[src/rtl/serial_recv.sv]
// 8N1 UART receiver: 2-flop input synchroniser, mid-bit sampling FSM,
// 1-cycle VALID / FRAME_ERR pulses and break handling.
module serial_recv #(
  parameter int WAIT_DIV = 868
) (
  input  logic       CLK,
  input  logic       RST,
  input  logic       DATA_IN,
  output logic [7:0] DATA_OUT,
  output logic       VALID,
  output logic       FRAME_ERR,
  output logic       BUSY
);

  localparam int CW = (WAIT_DIV > 1) ? $clog2(WAIT_DIV) : 1;
  localparam logic [CW-1:0] HALF_END = CW'(WAIT_DIV / 2 - 1);
  localparam logic [CW-1:0] BIT_END  = CW'(WAIT_DIV - 1);

  typedef enum logic [2:0] {
    IDLE,
    START,
    DATA,
    STOP,
    BREAK
  } state_t;

  state_t        state;
  state_t        state_nxt;
  logic          sync1;
  logic          rx_s;
  logic [CW-1:0] cnt;
  logic [2:0]    bit_idx;
  logic [7:0]    shreg;

  logic          tick;
  logic          cnt_clr;
  logic          shift_en;
  logic          valid_nxt;
  logic          ferr_nxt;

  // State register plus all datapath flops
  always_ff @(posedge CLK or negedge RST) begin
    if (!RST) begin
      sync1     <= 1'b1;
      rx_s      <= 1'b1;
      state     <= IDLE;
      cnt       <= '0;
      bit_idx   <= '0;
      shreg     <= '0;
      DATA_OUT  <= '0;
      VALID     <= 1'b0;
      FRAME_ERR <= 1'b0;
    end else begin
      sync1     <= DATA_IN;
      rx_s      <= sync1;
      state     <= state_nxt;
      cnt       <= cnt_clr ? '0 : cnt + 1'b1;
      if (state == START)
        bit_idx <= '0;
      else if (shift_en)
        bit_idx <= bit_idx + 1'b1;
      if (shift_en)
        shreg   <= {rx_s, shreg[7:1]};
      if (valid_nxt)
        DATA_OUT <= shreg;
      VALID     <= valid_nxt;
      FRAME_ERR <= ferr_nxt;
    end
  end

  always_comb begin
    state_nxt = state;
    case (state)
      IDLE:    if (!rx_s) state_nxt = START;
      START:   if (cnt == HALF_END) state_nxt = rx_s ? IDLE : DATA;
      DATA:    if (cnt == BIT_END && bit_idx == 3'd7) state_nxt = STOP;
      STOP:    if (cnt == BIT_END) state_nxt = rx_s ? IDLE : BREAK;
      BREAK:   if (rx_s) state_nxt = IDLE;
      default: state_nxt = IDLE;
    endcase
  end

  // Leaving STOP at mid stop bit lets a back-to-back start bit be caught
  always_comb begin
    tick      = (state == START) ? (cnt == HALF_END) : (cnt == BIT_END);
    cnt_clr   = (state == IDLE) || (state == BREAK) || tick;
    shift_en  = (state == DATA) && (cnt == BIT_END);
    valid_nxt = (state == STOP) && (cnt == BIT_END) && rx_s;
    ferr_nxt  = (state == STOP) && (cnt == BIT_END) && !rx_s;
    BUSY      = (state != IDLE);
  end

endmodule

[config.mk]
export PLATFORM = ihp-sg13g2
export DESIGN_NAME = serial_recv
export DESIGN_NICKNAME = d
export VERILOG_FILES = /design/src/rtl/serial_recv.sv
export SDC_FILE = /design/constraint.sdc
export NUM_CORES = 1
export LEC_CHECK = 0
export BUFFER_PORTS_ARGS = -buffer_cell sg13g2_buf_2
export CORE_UTILIZATION = 35
export DETAILED_ROUTE_END_ITERATION = 8
export PLACE_DENSITY = 0.52
export SLEW_MARGIN = 15
export SYNTH_ARGS = -nofsm -noshare
export SYNTH_HDL_FRONTEND = slang
export SYNTH_SLANG_ARGS = --single-unit
[constraint.sdc]
create_clock -name CLK -period 1.4 [get_ports CLK]
set_input_delay 0.28 -clock CLK [delete_from_list [all_inputs] [get_ports CLK]]
set_output_delay 0.28 -clock CLK [all_outputs]
set_load 0.05 [all_outputs]
==> results summary, run 1 <==
The flow ran to the end, and the final reports show no timing, DRC or antenna violations. Setup repair after global routing left no endpoint under its margin. The area occupied by multi-input gates is 0.001069 mm2. For flop-to-flop paths, the worst setup slack is 130 ps.

For hold timing, the worst endpoint is sync1$_DFF_PN1_. The worst clock skew on the final layout is 3.889 ps. At the placement stage, the worst setup path has a slack of 150.9 ps. The net count after synthesis came out at 148. Of the cells placed in the final design, the portion with a size suffix greater than 1 is 13.71%. Along the worst path, the maximum fanout reaches 8. The post-CTS clock slew at the launch and capture registers of the worst setup and hold paths came out at 40 ps. The number of global-route vias before repair is 1131.

The wire length on Metal3 came out at 1788 um. The die covers 0.01602 mm2. The aggregate global routing overflow is 0.

The net count of the finished layout is 176. The total CTS buffers came out at 9. The highest achievable clock rate came out at 789.6 MHz. The max-slew violation total from the final report was 0. The horizontal die dimension is 126.6 um. The wire-length estimate of the detail-placed layout is 3142 um. The actual transition at the worst max-transition pin came out at 278.9 ps. The setup path with the least slack is of type flop to flop.

The part of the power in combinational logic is 6.3%. The internal power summed over all cells came out at 1.778 mW. The die height is 126.6 um.

By area the synthesized netlist is led by dfrbpq_1, mux2_1, nor2_1. During tapcell insertion the tool placed 0 well taps. At the worst endpoint, the required time is 1500 ps. The share of total power consumed by net switching is 16.30%. The maximum number of pins on one net before global-route repair came out at 9. The number of inserted diodes is 0.

The number of max-cap violations came out at 0. The amount of wire on Metal4 after detailed routing is 14 um. In this run the worst hold path is classified as input pin to flop. The critical hold path startpoint is DATA_IN. The number of max-fanout violations in the final report came to 0. The sequential cell area is 0.001764 mm2. The proportion of power drawn by the clock network is 22.2%. The share of the clock period used by the worst path came out at 90.46%. STA classifies the critical path startpoint as a flop. The worst hold slack is 164.1 ps. The starting density of the core came out at 37.03%. The complex-gate fraction of the synthesized area came out at 2.656%. In this run the post-CTS setup repair buffer count came out at 0. The cell at the root of the clock tree is buf_4. The cell area after synthesis came out at 0.002936 mm2. The total buffers and inverters traversed by the critical path came out at 1.

The total of endpoints with negative setup slack in the final report came out at 0. Measured against the total synthesized area, the mux share comes to 9.271%. The sequential cell area fraction in the yosys report is 60.07%.

The total count of hold-check failures in the final report is 0. After detailed routing, the wire length on Metal2 is 2244 um. The synthesized design spends more area on one cell type than any other, namely dfrbpq_1. For this design the top-level I/O count stands at 14. In this run the biggest area consumer among cell types represents 60.07% of the synthesized area. The cell family contributing the most delay on the critical path is simple AND/OR/NAND/NOR gates. The signal on the critical path passes through and2_1, and4_2, nand4_1, buf_1, mux2_1. The xor-xnor portion of the synthesized cell area is 4.450%.

The congestion estimate from routability-driven global placement came to 0.4551. The synthesized area per cell came out at 20.25 um2. The net switching power of the design came out at 346.2 uW. The number of distinct library cells after synthesis is 27.

The count of nets left with antenna violations once routing finished came out at 0. Dividing the detail-routed wire length by the instance count gives 23.13 um. The number of cells produced by synthesis is 145. The number of buffers between clock root and the deepest sink is 2. The sum of routed wire length over all layers is 4047 um.

After Yosys synthesis, and, or, nand and nor cells account for 20.02% of the synthesized area. Across the VDD grid, the largest voltage drop is 4231 uV. The H-tree depth came out at 3. The synthesis-to-layout area growth came out at 9.456%. The final-layout fill cell count came out at 482. The power per standard cell area is 661.1 mW/mm2. Gates resized during post-CTS repair numbered 0.

The initial antenna violation count came to 0. The via count came out at 1040. The minimum period implied by the final worst setup slack is 1266 ps.

The stage delay of the slowest cell on the critical path came out at 230 ps. The final setup slack of the worst path is 133.6 ps. The setup TNS came out at 0 ps. For this block, the initial DRC count from the detailed router was 53.

The source of the worst register-to-register timing path is cnt[6]$_DFF_PN0_. The number of detailed-route iterations in the first pass is 4. In this run the static leakage power is 309.4 nW. In this run the critical register-to-register path is captured at shreg[0]$_DFFE_PN0P_. The hold-fix buffer count after cts came out at 0.

The quantity of I/O buffers inserted on ports came out at 13. The wire length of the first global-routing pass came out at 6876 um. The synthesis warning total came out at 1. TritonCTS built the clock tree. Among all stages on the critical path, the largest delay is contributed by dfrbpq_1. Counting cells, the worst reg-to-reg path comes to 5. The total clock sinks came out at 36. At the later pin of the worst-skew pair, clock insertion delay measures 220 ps.

The core outline area came out at 0.007929 mm2. The vias per cell is 5.943. The worst setup path is captured at a flop. After detailed routing, the number of remaining DRC violations is 0. The total global routing track utilization is 4.032%. The worst hold path was traced through 2 stages. The count of standard-cell rows is 23. The worst relative slew slack is 88.88%. The total of flip-flops plus latches after synthesis is 36.

Registers are responsible for 71.5% of the overall power. The arrival time at the worst endpoint is 1370 ps. The largest family of logic cells by synthesized area is simple AND/OR/NAND/NOR gates.
## cell families (layout without fill, tap and decap cells)
logic type / count (synthesis) / after routing
compound gates: 8 / 8
xor+xnor: 9 / 9
buf+inv: 13 / 43
flops: 36 / 36
mux: 15 / 15
simple gates: 64 / 64
## worst max path at each step
stage	from	to	slack (ps)	depth (start not counted)
floorplan	cnt[0]$_DFF_PN0_	shreg[1]$_DFFE_PN0P_	360	5
detailed placement	cnt[0]$_DFF_PN0_	shreg[0]$_DFFE_PN0P_	150	5
finish	cnt[6]$_DFF_PN0_	shreg[0]$_DFFE_PN0P_	130	5
global placement	cnt[0]$_DFF_PN0_	shreg[1]$_DFFE_PN0P_	170	5
global route	cnt[6]$_DFF_PN0_	shreg[0]$_DFFE_PN0P_	40	5
CTS	cnt[0]$_DFF_PN0_	shreg[0]$_DFFE_PN0P_	130	5
## cell usage in the layout (no fill, tap or decap), drive strengths merged, types with 2 or more instances in the layout
master and count:
nand4 7, xnor2 5, dfrbpq 36, nand2 9
nor2b 4, or3 2, and4 3, buf 32
nor3 8, mux2 15, nand3 7, nor2 14
inv 11, o21ai 4, and2 5, xor2 4
a21oi 2
## worst register-to-register path, stage delays in order (launching register included)
cell	delay (ps)
dfrbpq_1	230
and2_1	130
and4_2	210
nand4_1	200
buf_1	210
mux2_1	170
## power by group through the flow
stage	registers (mW)	clock network [mW]	logic [mW]
6_report	1.52	0.471	0.134
5_1_grt	1.52	0.539	0.160
4_1_cts	1.52	0.494	0.137
3_5_place_dp	1.54	0	0.135
3_3_place_gp	1.53	0	0.135
2_1_floorplan	1.53	0	0.0964
## cell type report
cell class / instances / share of cell area (%)
Clock buffer: 9 / 4.066
Clock inverter: 4 / 0.6776
Inverter: 7 / 1.186
Multi-Input combinational cell: 96 / 33.26
Sequential cell: 36 / 54.88
Timing Repair Buffer: 23 / 5.929
## registers in the layout (all words and copies together) (netlist names)
signal and flops:
DATA_OUT 8, FRAME_ERR 1, VALID 1, bit_idx 3, cnt 10, rx_s 1, shreg 8, state 3
sync1 1
## Yosys cell counts
master / n
dfrbpq_1: 36
xnor2_1: 5
and3_1: 1
or3_1: 2
a22oi_1: 1
mux2_1: 15
and4_1: 2
nor4_1: 1
nor2b_1: 4
nand4_1: 7
and2_2: 1
nand2_1: 9
nor3_1: 8
and4_2: 1
or2_1: 1
inv_1: 7
nand3b_1: 1
buf_2: 4
and2_1: 4
a21o_1: 1
a21oi_1: 2
xor2_1: 4
o21ai_1: 4
buf_4: 2
nand2b_1: 1
nand3_1: 7
nor2_1: 14
## through the flow
step | total power, mW | cells | utilization [%] | cell area [um2]
2_1_floorplan | 1.622 | 145 | - | 2936
3_3_place_gp | 1.668 | 162 | 38.60 | 3061
3_5_place_dp | 1.671 | 162 | 38.60 | 3061
4_1_cts | 2.149 | 175 | 40.53 | 3213
5_1_grt | 2.222 | 175 | 40.53 | 3213
6_report | 2.124 | 175 | 40.53 | 3213
## routing by layer
metal | share of wire (%) | up-vias | track usage (%)
Metal4 | 0.35 | 0 | 0
Metal5 | 0 | - | 0
Metal1 | - | 589 | -
Metal3 | 44 | 4 | 6.620
Metal2 | 55 | 447 | 9.884
(Power assumes the default switching activity.)
==> run 2, diff against run 1 <==
--- a/config.mk
+++ b/config.mk
@@ -6,9 +6,9 @@
 export NUM_CORES = 1
 export LEC_CHECK = 0
 export BUFFER_PORTS_ARGS = -buffer_cell sg13g2_buf_2
-export CORE_UTILIZATION = 35
+export CORE_UTILIZATION = 56
 export DETAILED_ROUTE_END_ITERATION = 8
-export PLACE_DENSITY = 0.52
+export PLACE_DENSITY = 0.77
 export SLEW_MARGIN = 15
 export SYNTH_ARGS = -nofsm -noshare
 export SYNTH_HDL_FRONTEND = slang
==> constraint.sdc (replaced) <==
create_clock -name CLK -period 1.18 [get_ports CLK]
set_input_delay 0.236 -clock CLK [delete_from_list [all_inputs] [get_ports CLK]]
set_output_delay 0.236 -clock CLK [all_outputs]
set_load 0.05 [all_outputs]
==> run 2 against run 1 <==
Compared with the run above:
- register-to-register slack worse by 60 ps
- final cell count up 8.0%
- final area up 4.9%
- fmax up 15%
- first-iteration DRC count up 40%
- sequential share of layout area down 2.3 points
- critical endpoint is now bit_idx[2]$_DFFE_PN0P_
- wire length up 12%
- sequential power up 17%
==> results summary, run 2 (synthesis gave the netlist of run 1 again) <==
Run status: completed (unchanged). The number of instances on the worst hold path is 2 (unchanged). The floorplan die area came to 0.01154 mm2 (was 0.01602 mm2). The type of the worst setup path was flop to flop (unchanged). The endpoint of the lowest-slack register-to-register path was bit_idx[2]$_DFFE_PN0P_ (was shreg[0]$_DFFE_PN0P_). The wire length of the first global-routing pass is 7423 um (was 6876 um).

The placer's final routability congestion estimate came out at 0.4537 (was 0.4551). The worst clock skew on the final layout is 3.251 ps (was 3.889 ps). The maximum number of pins on one net before global-route repair was 9 (unchanged). The post-CTS clock slew at the launch and capture registers of the worst setup and hold paths is 40 ps (about the same).

The number of inserted diodes was 0 (unchanged). The clock tree from TritonCTS is built (unchanged). The horizontal die dimension is 107.4 um (was 126.6 um). The kind of end point of the critical path is a flop (unchanged).

The aggregate global routing overflow came to 0 (unchanged). The number of cells traversed by the worst register-to-register path came out at 6 (was 5). Setup repair after global routing missed its margin: false (unchanged).

The register with the most flip-flops is cnt (unchanged). The cell at the root of the clock tree is buf_4 (unchanged). The part of the power in combinational logic is 8.1% (was 6.3%).

The share of the clock period used by the worst path came out at 93.59% (was 90.46%). The sequential cell area was 0.001771 mm2 (was 0.001764 mm2). The highest achievable clock rate was 905.5 MHz (was 789.6 MHz). The final core utilization is 68.78% (was 40.53%). The actual transition at the worst max-transition pin was 215.8 ps (was 278.9 ps). The critical path required time is 1280 ps (was 1500 ps). The later-pin clock latency in the skew report is 220 ps (about the same). The net switching power of the design is 426.7 uW (was 346.2 uW). The starting density of the core came out at 59.93% (was 37.03%).

The synthesis-to-layout area growth came out at 14.77% (was 9.456%). The number of detailed-route iterations in the first pass came to 4 (unchanged). The terminating pin of the worst hold path is sync1$_DFF_PN1_ (unchanged). The number of flip-flops under the largest register name came out at 10 (unchanged). The number of max-cap violations was 0 (unchanged).

The power per standard cell area was 759.1 mW/mm2 (was 661.1 mW/mm2). The largest fanout on the critical path was 5 (was 8). The final standard cell count with taps included and fillers excluded came out at 189 (was 175). The cell total after placement is 171 (was 162).

The category of the worst setup path launch point is a flop (unchanged). The area occupied by multi-input gates came out at 0.001080 mm2 (was 0.001069 mm2). The DRC violation total after the first TritonRoute iteration came out at 74 (was 53). The total CTS buffers was 9 (unchanged). Registers with the most flip-flops: cnt (10), DATA_OUT (8), shreg (8) (unchanged). The total clock sinks is 36 (unchanged). The worst relative slew slack is 91.39% (was 88.88%).

The core outline area came out at 0.004899 mm2 (was 0.007929 mm2). The half-perimeter wire length of the detailed placement result came to 3378 um (was 3142 um). The quantity of I/O buffers inserted on ports was 13 (unchanged). The number of global-route vias before repair was 1185 (was 1131). The sum of routed wire length over all layers came out at 4550 um (was 4047 um). The routed wire length per instance came out at 24.07 um (was 23.13 um). The max-slew violation total from the final report was 0 (unchanged). The share of total power consumed by net switching was 16.69% (was 16.30%).

The final-layout fill cell count came out at 233 (was 482). The die height came out at 107.4 um (was 126.6 um). The total global routing track utilization was 6.183% (was 4.032%). The minimum period implied by the final worst setup slack is 1104 ps (was 1266 ps). The count of standard-cell rows is 18 (was 23).

Most frequent cells in the layout: dfrbpq_1, buf_1, buf_2 (was dfrbpq_1, mux2_1, nor2_1). The class of the worst hold path is input pin to flop (unchanged). The number of antenna-violating nets in the routed design was 0 (unchanged).

The number of top-level design ports is 14 (unchanged). The peak ir drop on the vdd network is 7274 uV (was 4231 uV). The source of the worst register-to-register timing path is cnt[7]$_DFF_PN0_ (was cnt[6]$_DFF_PN0_). The well-tap cell count is 0 (unchanged).

The total of endpoints with negative setup slack in the final report is 0 (unchanged). The setup slack of the worst register-to-register path is 80 ps (was 130 ps). The via count came to 1154 (was 1040). The total count of hold-check failures in the final report came to 0 (unchanged). The vias per cell came out at 6.106 (was 5.943). The initial antenna violation count came out at 0 (unchanged). The critical hold path startpoint was DATA_IN (unchanged). The leakage power came to 114.2 nW (was 309.4 nW). The overall power of the completed layout came out at 2.558 mW (was 2.124 mW). The most common cell after layout, fill and taps aside is dfrbpq_1 (unchanged). The internal power summed over all cells is 2.131 mW (was 1.778 mW). The sequential group share of total power came out at 69.8% (was 71.5%). The proportion of power drawn by the clock network is 22.1% (was 22.2%). The arrival time at the worst endpoint came to 1200 ps (was 1370 ps). The number of max-fanout violations in the final report is 0 (unchanged).

The net count of the finished layout is 190 (was 176). The number of buffers between clock root and the deepest sink is 2 (unchanged). The H-tree depth is 3 (unchanged).

The hold-fix buffer count after cts was 0 (unchanged). The remaining design rule violation count came out at 0 (unchanged). The share of post-route cells with drive strength above 1 came out at 20.11% (was 13.71%).
[run 2: cell count changes in the layout (fill, tap and decap cells not counted), sizes merged]
cell,delta
buf,+14
[run 2: final cells by class]
cell class	instances	area share [%]
Clock inverter	4	0.6462
Timing Repair Buffer	37	9.747
Inverter	7	1.131
Multi-Input combinational cell	96	32.04
Clock buffer	9	3.877
Sequential cell	36	52.56
[run 2: metrics by stage]
| step | hold slack [ps] | setup WS [ps] | TNS, ps | instance area [um2] |
|---|---|---|---|---|
| detailed placement | 189.6 | -4.009 | -4.009 | 3146 |
| floorplan | 183.6 | 143.0 | 0 | 2936 |
| CTS | 112.2 | 22.38 | 0 | 3308 |
| finish | 119.4 | 75.61 | 0 | 3369 |
| global placement | 187.5 | 63.54 | 0 | 3146 |
| global route | 98.66 | 4.112 | 0 | 3369 |
[run 2: how the worst max path moves through the flow]
| stage | from | to | slack (ps) |
|---|---|---|---|
| floorplan | cnt[0]$_DFF_PN0_ | shreg[1]$_DFFE_PN0P_ | 140 |
| detailed placement | cnt[9]$_DFF_PN0_ | bit_idx[0]$_DFFE_PN0P_ | -4 |
| global placement | cnt[9]$_DFF_PN0_ | bit_idx[0]$_DFFE_PN0P_ | 60 |
| finish | cnt[7]$_DFF_PN0_ | bit_idx[2]$_DFFE_PN0P_ | 80 |
| global route | cnt[9]$_DFF_PN0_ | bit_idx[0]$_DFFE_PN0P_ | 4 |
| CTS | cnt[6]$_DFF_PN0_ | bit_idx[0]$_DFFE_PN0P_ | 20 |
[run 2: power groups by stage]
stage	Clock (mW)	Sequential, mW	Combinational [mW]
after floorplan	0	1.81	0.114
after global placement	0	1.80	0.199
after detailed placement	0	1.80	0.207
after CTS	0.582	1.78	0.205
after global routing	0.631	1.79	0.231
final	0.565	1.78	0.208
[run 2: repair_timing]
action	CTS	global route
pin swaps	0	4
setup buffers	1	4
endpoints found under the hold margin	0	0
gates resized for setup	1	9
endpoints found under the setup margin	1	21
[run 2: worst max-delay path, stage by stage, from the launching register on]
cell      delay, ps
dfrbpq_1        230
nor2_1           90
and4_1          200
nand3_1         130
buf_4           120
or3_1           140
a21oi_1          70
[run 2: routing by layer]
layer / wire length, um / track usage (%) / part of all wire [%]
Metal5: 0 / 0 / 0
Metal4: 147 / 0 / 3.2
Metal3: 2048 / 9.961 / 45
Metal2: 2354 / 15.42 / 52
==> run 3, diff against run 2 <==
--- a/config.mk
+++ b/config.mk
@@ -6,9 +6,11 @@
 export NUM_CORES = 1
 export LEC_CHECK = 0
 export BUFFER_PORTS_ARGS = -buffer_cell sg13g2_buf_2
-export CORE_UTILIZATION = 56
+export CELL_PAD_IN_SITES_DETAIL_PLACEMENT = 0
+export CELL_PAD_IN_SITES_GLOBAL_PLACEMENT = 1
+export CORE_UTILIZATION = 48
 export DETAILED_ROUTE_END_ITERATION = 8
-export PLACE_DENSITY = 0.77
+export PLACE_DENSITY = 0.79
 export SLEW_MARGIN = 15
 export SYNTH_ARGS = -nofsm -noshare
 export SYNTH_HDL_FRONTEND = slang
==> run 3 against run 2 <==
Compared with the run above:
- clock power about the same
- worst setup slack worse by 9.0 ps
- highest routed layer unchanged
- sequential power about the same
- largest power group unchanged
- sequential share of layout area is 1.1 points higher
==> results summary, run 3 (synthesis gave the netlist of run 1 again) <==
Run status: completed (unchanged). The post-CTS clock slew at the launch and capture registers of the worst setup and hold paths is 40 ps (about the same). The worst clock skew on the final layout came out at 9.009 ps (was 3.251 ps). The amount of wire on Metal4 after detailed routing is 62 um (was 147 um). The total clock sinks is 36 (unchanged). The critical path's slowest cell is and4_2 (was dfrbpq_1). The kind of end point of the critical path is a flop (unchanged). The net count of the finished layout is 183 (was 190). The peak ir drop on the vdd network is 6159 uV (was 7274 uV). The cell total after placement came to 168 (was 171).

The max-slew violation total from the final report is 0 (unchanged). The later-pin clock latency in the skew report is 220 ps (about the same). The overall power of the completed layout is 2.552 mW (was 2.558 mW).

Most frequent cells in the layout: dfrbpq_1, mux2_1, buf_2 (was dfrbpq_1, buf_1, buf_2). The register with the most flip-flops is cnt (unchanged). The power per standard cell area is 772.7 mW/mm2 (was 759.1 mW/mm2). The via count came to 1113 (was 1154).

The well-tap cell count came out at 0 (unchanged). The wire length of the first global-routing pass came out at 7214 um (was 7423 um). The number of inserted diodes came out at 0 (unchanged).

Setup repair after global routing missed its margin: false (unchanged). The largest fanout on the critical path came out at 8 (was 5). The worst relative slew slack is 91.05% (was 91.39%).

The floorplan die area came out at 0.01282 mm2 (was 0.01154 mm2). The final standard cell count with taps included and fillers excluded is 182 (was 189). The share of post-route cells with drive strength above 1 came out at 18.68% (was 20.11%). The placer's final routability congestion estimate came out at 0.4553 (was 0.4537). The setup TNS is 0 ps (unchanged). The synthesis-to-layout area growth is 12.48% (was 14.77%). The number of top-level design ports came out at 14 (unchanged). The final-layout fill cell count came out at 315 (was 233). The clock tree from TritonCTS is built (unchanged). The H-tree depth came out at 3 (unchanged). The type of the worst setup path was flop to flop (unchanged). The total count of hold-check failures in the final report is 0 (unchanged). The number of max-fanout violations in the final report came out at 0 (unchanged). The quantity of I/O buffers inserted on ports is 13 (unchanged). The sequential cell area is 0.001773 mm2 (was 0.001771 mm2). The number of buffers between clock root and the deepest sink is 2 (unchanged). The half-perimeter wire length of the detailed placement result came to 3196 um (was 3378 um).

The share of the clock period used by the worst path came out at 94.35% (was 93.59%). The total global routing track utilization was 5.153% (was 6.183%). The total of endpoints with negative setup slack in the final report is 0 (unchanged).

The routed wire length per instance came to 23.57 um (was 24.07 um). The critical path required time came out at 1280 ps (about the same). The final core utilization is 56.17% (was 68.78%). The number of antenna-violating nets in the routed design is 0 (unchanged).

The count of standard-cell rows came out at 20 (was 18). The DRC violation total after the first TritonRoute iteration is 86 (was 74). The total CTS buffers is 9 (unchanged). The vias per cell came out at 6.115 (was 6.106). Crit-path cells: and2_1, and4_2, nand4_1, buf_4, mux2_1 (was nor2_1, and4_1, nand3_1, buf_4, or3_1, a21oi_1). The remaining design rule violation count is 0 (unchanged). The starting density of the core came out at 49.94% (was 59.93%). The core outline area came to 0.005879 mm2 (was 0.004899 mm2). The maximum number of pins on one net before global-route repair came out at 9 (unchanged). The sum of routed wire length over all layers is 4289 um (was 4550 um).

The most common cell after layout, fill and taps aside is dfrbpq_1 (unchanged). The stage delay of the slowest cell on the critical path came out at 220 ps (was 230 ps). The highest metal layer with signal wires is Metal4 (unchanged). The leakage power came out at 178.2 nW (was 114.2 nW). The initial antenna violation count is 0 (unchanged). The horizontal die dimension is 113.2 um (was 107.4 um). The number of flip-flops under the largest register name came out at 10 (unchanged). The number of max-cap violations is 0 (unchanged).

The highest achievable clock rate came out at 898.2 MHz (was 905.5 MHz). The cell at the root of the clock tree was buf_4 (unchanged). The die height came to 113.2 um (was 107.4 um). The minimum period implied by the final worst setup slack is 1113 ps (was 1104 ps). The hold-fix buffer count after cts came out at 0 (unchanged). The actual transition at the worst max-transition pin came out at 224.5 ps (was 215.8 ps). The number of global-route vias before repair came out at 1205 (was 1185). The number of detailed-route iterations in the first pass is 4 (unchanged). The Metal2 wire length came out at 2310 um (was 2354 um). Registers with the most flip-flops: cnt (10), DATA_OUT (8), shreg (8) (unchanged). The aggregate global routing overflow is 0 (unchanged).

The final setup slack of the worst path is 66.66 ps (was 75.61 ps). The category of the worst setup path launch point is a flop (unchanged). The worst setup timing slack at the placement stage was 4.082 ps (was -4.009 ps). The class of the worst hold path is input pin to flop (unchanged). The arrival time at the worst endpoint is 1210 ps (was 1200 ps). The wire length on Metal3 is 1916 um (was 2048 um).

The area occupied by multi-input gates was 0.001071 mm2 (was 0.001080 mm2).
==> run 3: final timing paths <==
kind                                  startpoint                       to  slack (ps)  depth (start not counted)
worst min-delay path                     DATA_IN          sync1$_DFF_PN1_         130                          2
worst min register to register   sync1$_DFF_PN1_           rx_s$_DFF_PN1_         190                          0
worst max register to register  cnt[6]$_DFF_PN0_     shreg[1]$_DFFE_PN0P_          70                          5
worst max-delay path            cnt[6]$_DFF_PN0_     shreg[1]$_DFFE_PN0P_          70                          5
min in group asynchronous                    RST  DATA_OUT[6]$_DFFE_PN0P_         240                          1
max in group asynchronous                    RST         cnt[1]$_DFF_PN0_         650                          2
==> run 3: area by class of cell <==
| cell class | count | area share, % |
|---|---|---|
| Multi-Input combinational cell | 96 | 32.42 |
| Inverter | 7 | 1.154 |
| Clock inverter | 4 | 0.6593 |
| Sequential cell | 36 | 53.68 |
| Clock buffer | 9 | 3.956 |
| Timing Repair Buffer | 30 | 8.132 |
==> run 3: layer usage <==
metal | vias up | GRT usage (%)
Metal1 | 599 | -
Metal4 | 0 | 0.07570
Metal3 | 12 | 8.054
Metal2 | 502 | 13.10
Metal5 | - | 0
==> run 3: critical path, delay by kind of cell, from the launching register on <==
family                 cells  cell delay (ps)
and+or+nand+nor            3              500
DFF                        1              210
buffers and inverters      1              150
muxes                      1              140
==> run 3: repair_timing <==
item	CTS	global route
setup buffers	0	1
pin swaps	0	2
setup endpoints to repair	6	21
resized for setup	1	7
==> run 3: where the power goes <==
part | switching (mW) | internal (mW)
Combinational | 0.111 | 0.0840
Clock | 0.277 | 0.289
Sequential | 0.0389 | 1.75
==> run 3: metrics by stage <==
stage / hold slack (ps) / instance area, um2
global route: 107.4 / 3302
detailed placement: 184.5 / 3124
finish: 126.4 / 3302
floorplan: 183.6 / 2936
CTS: 117.5 / 3282
global placement: 184.2 / 3124
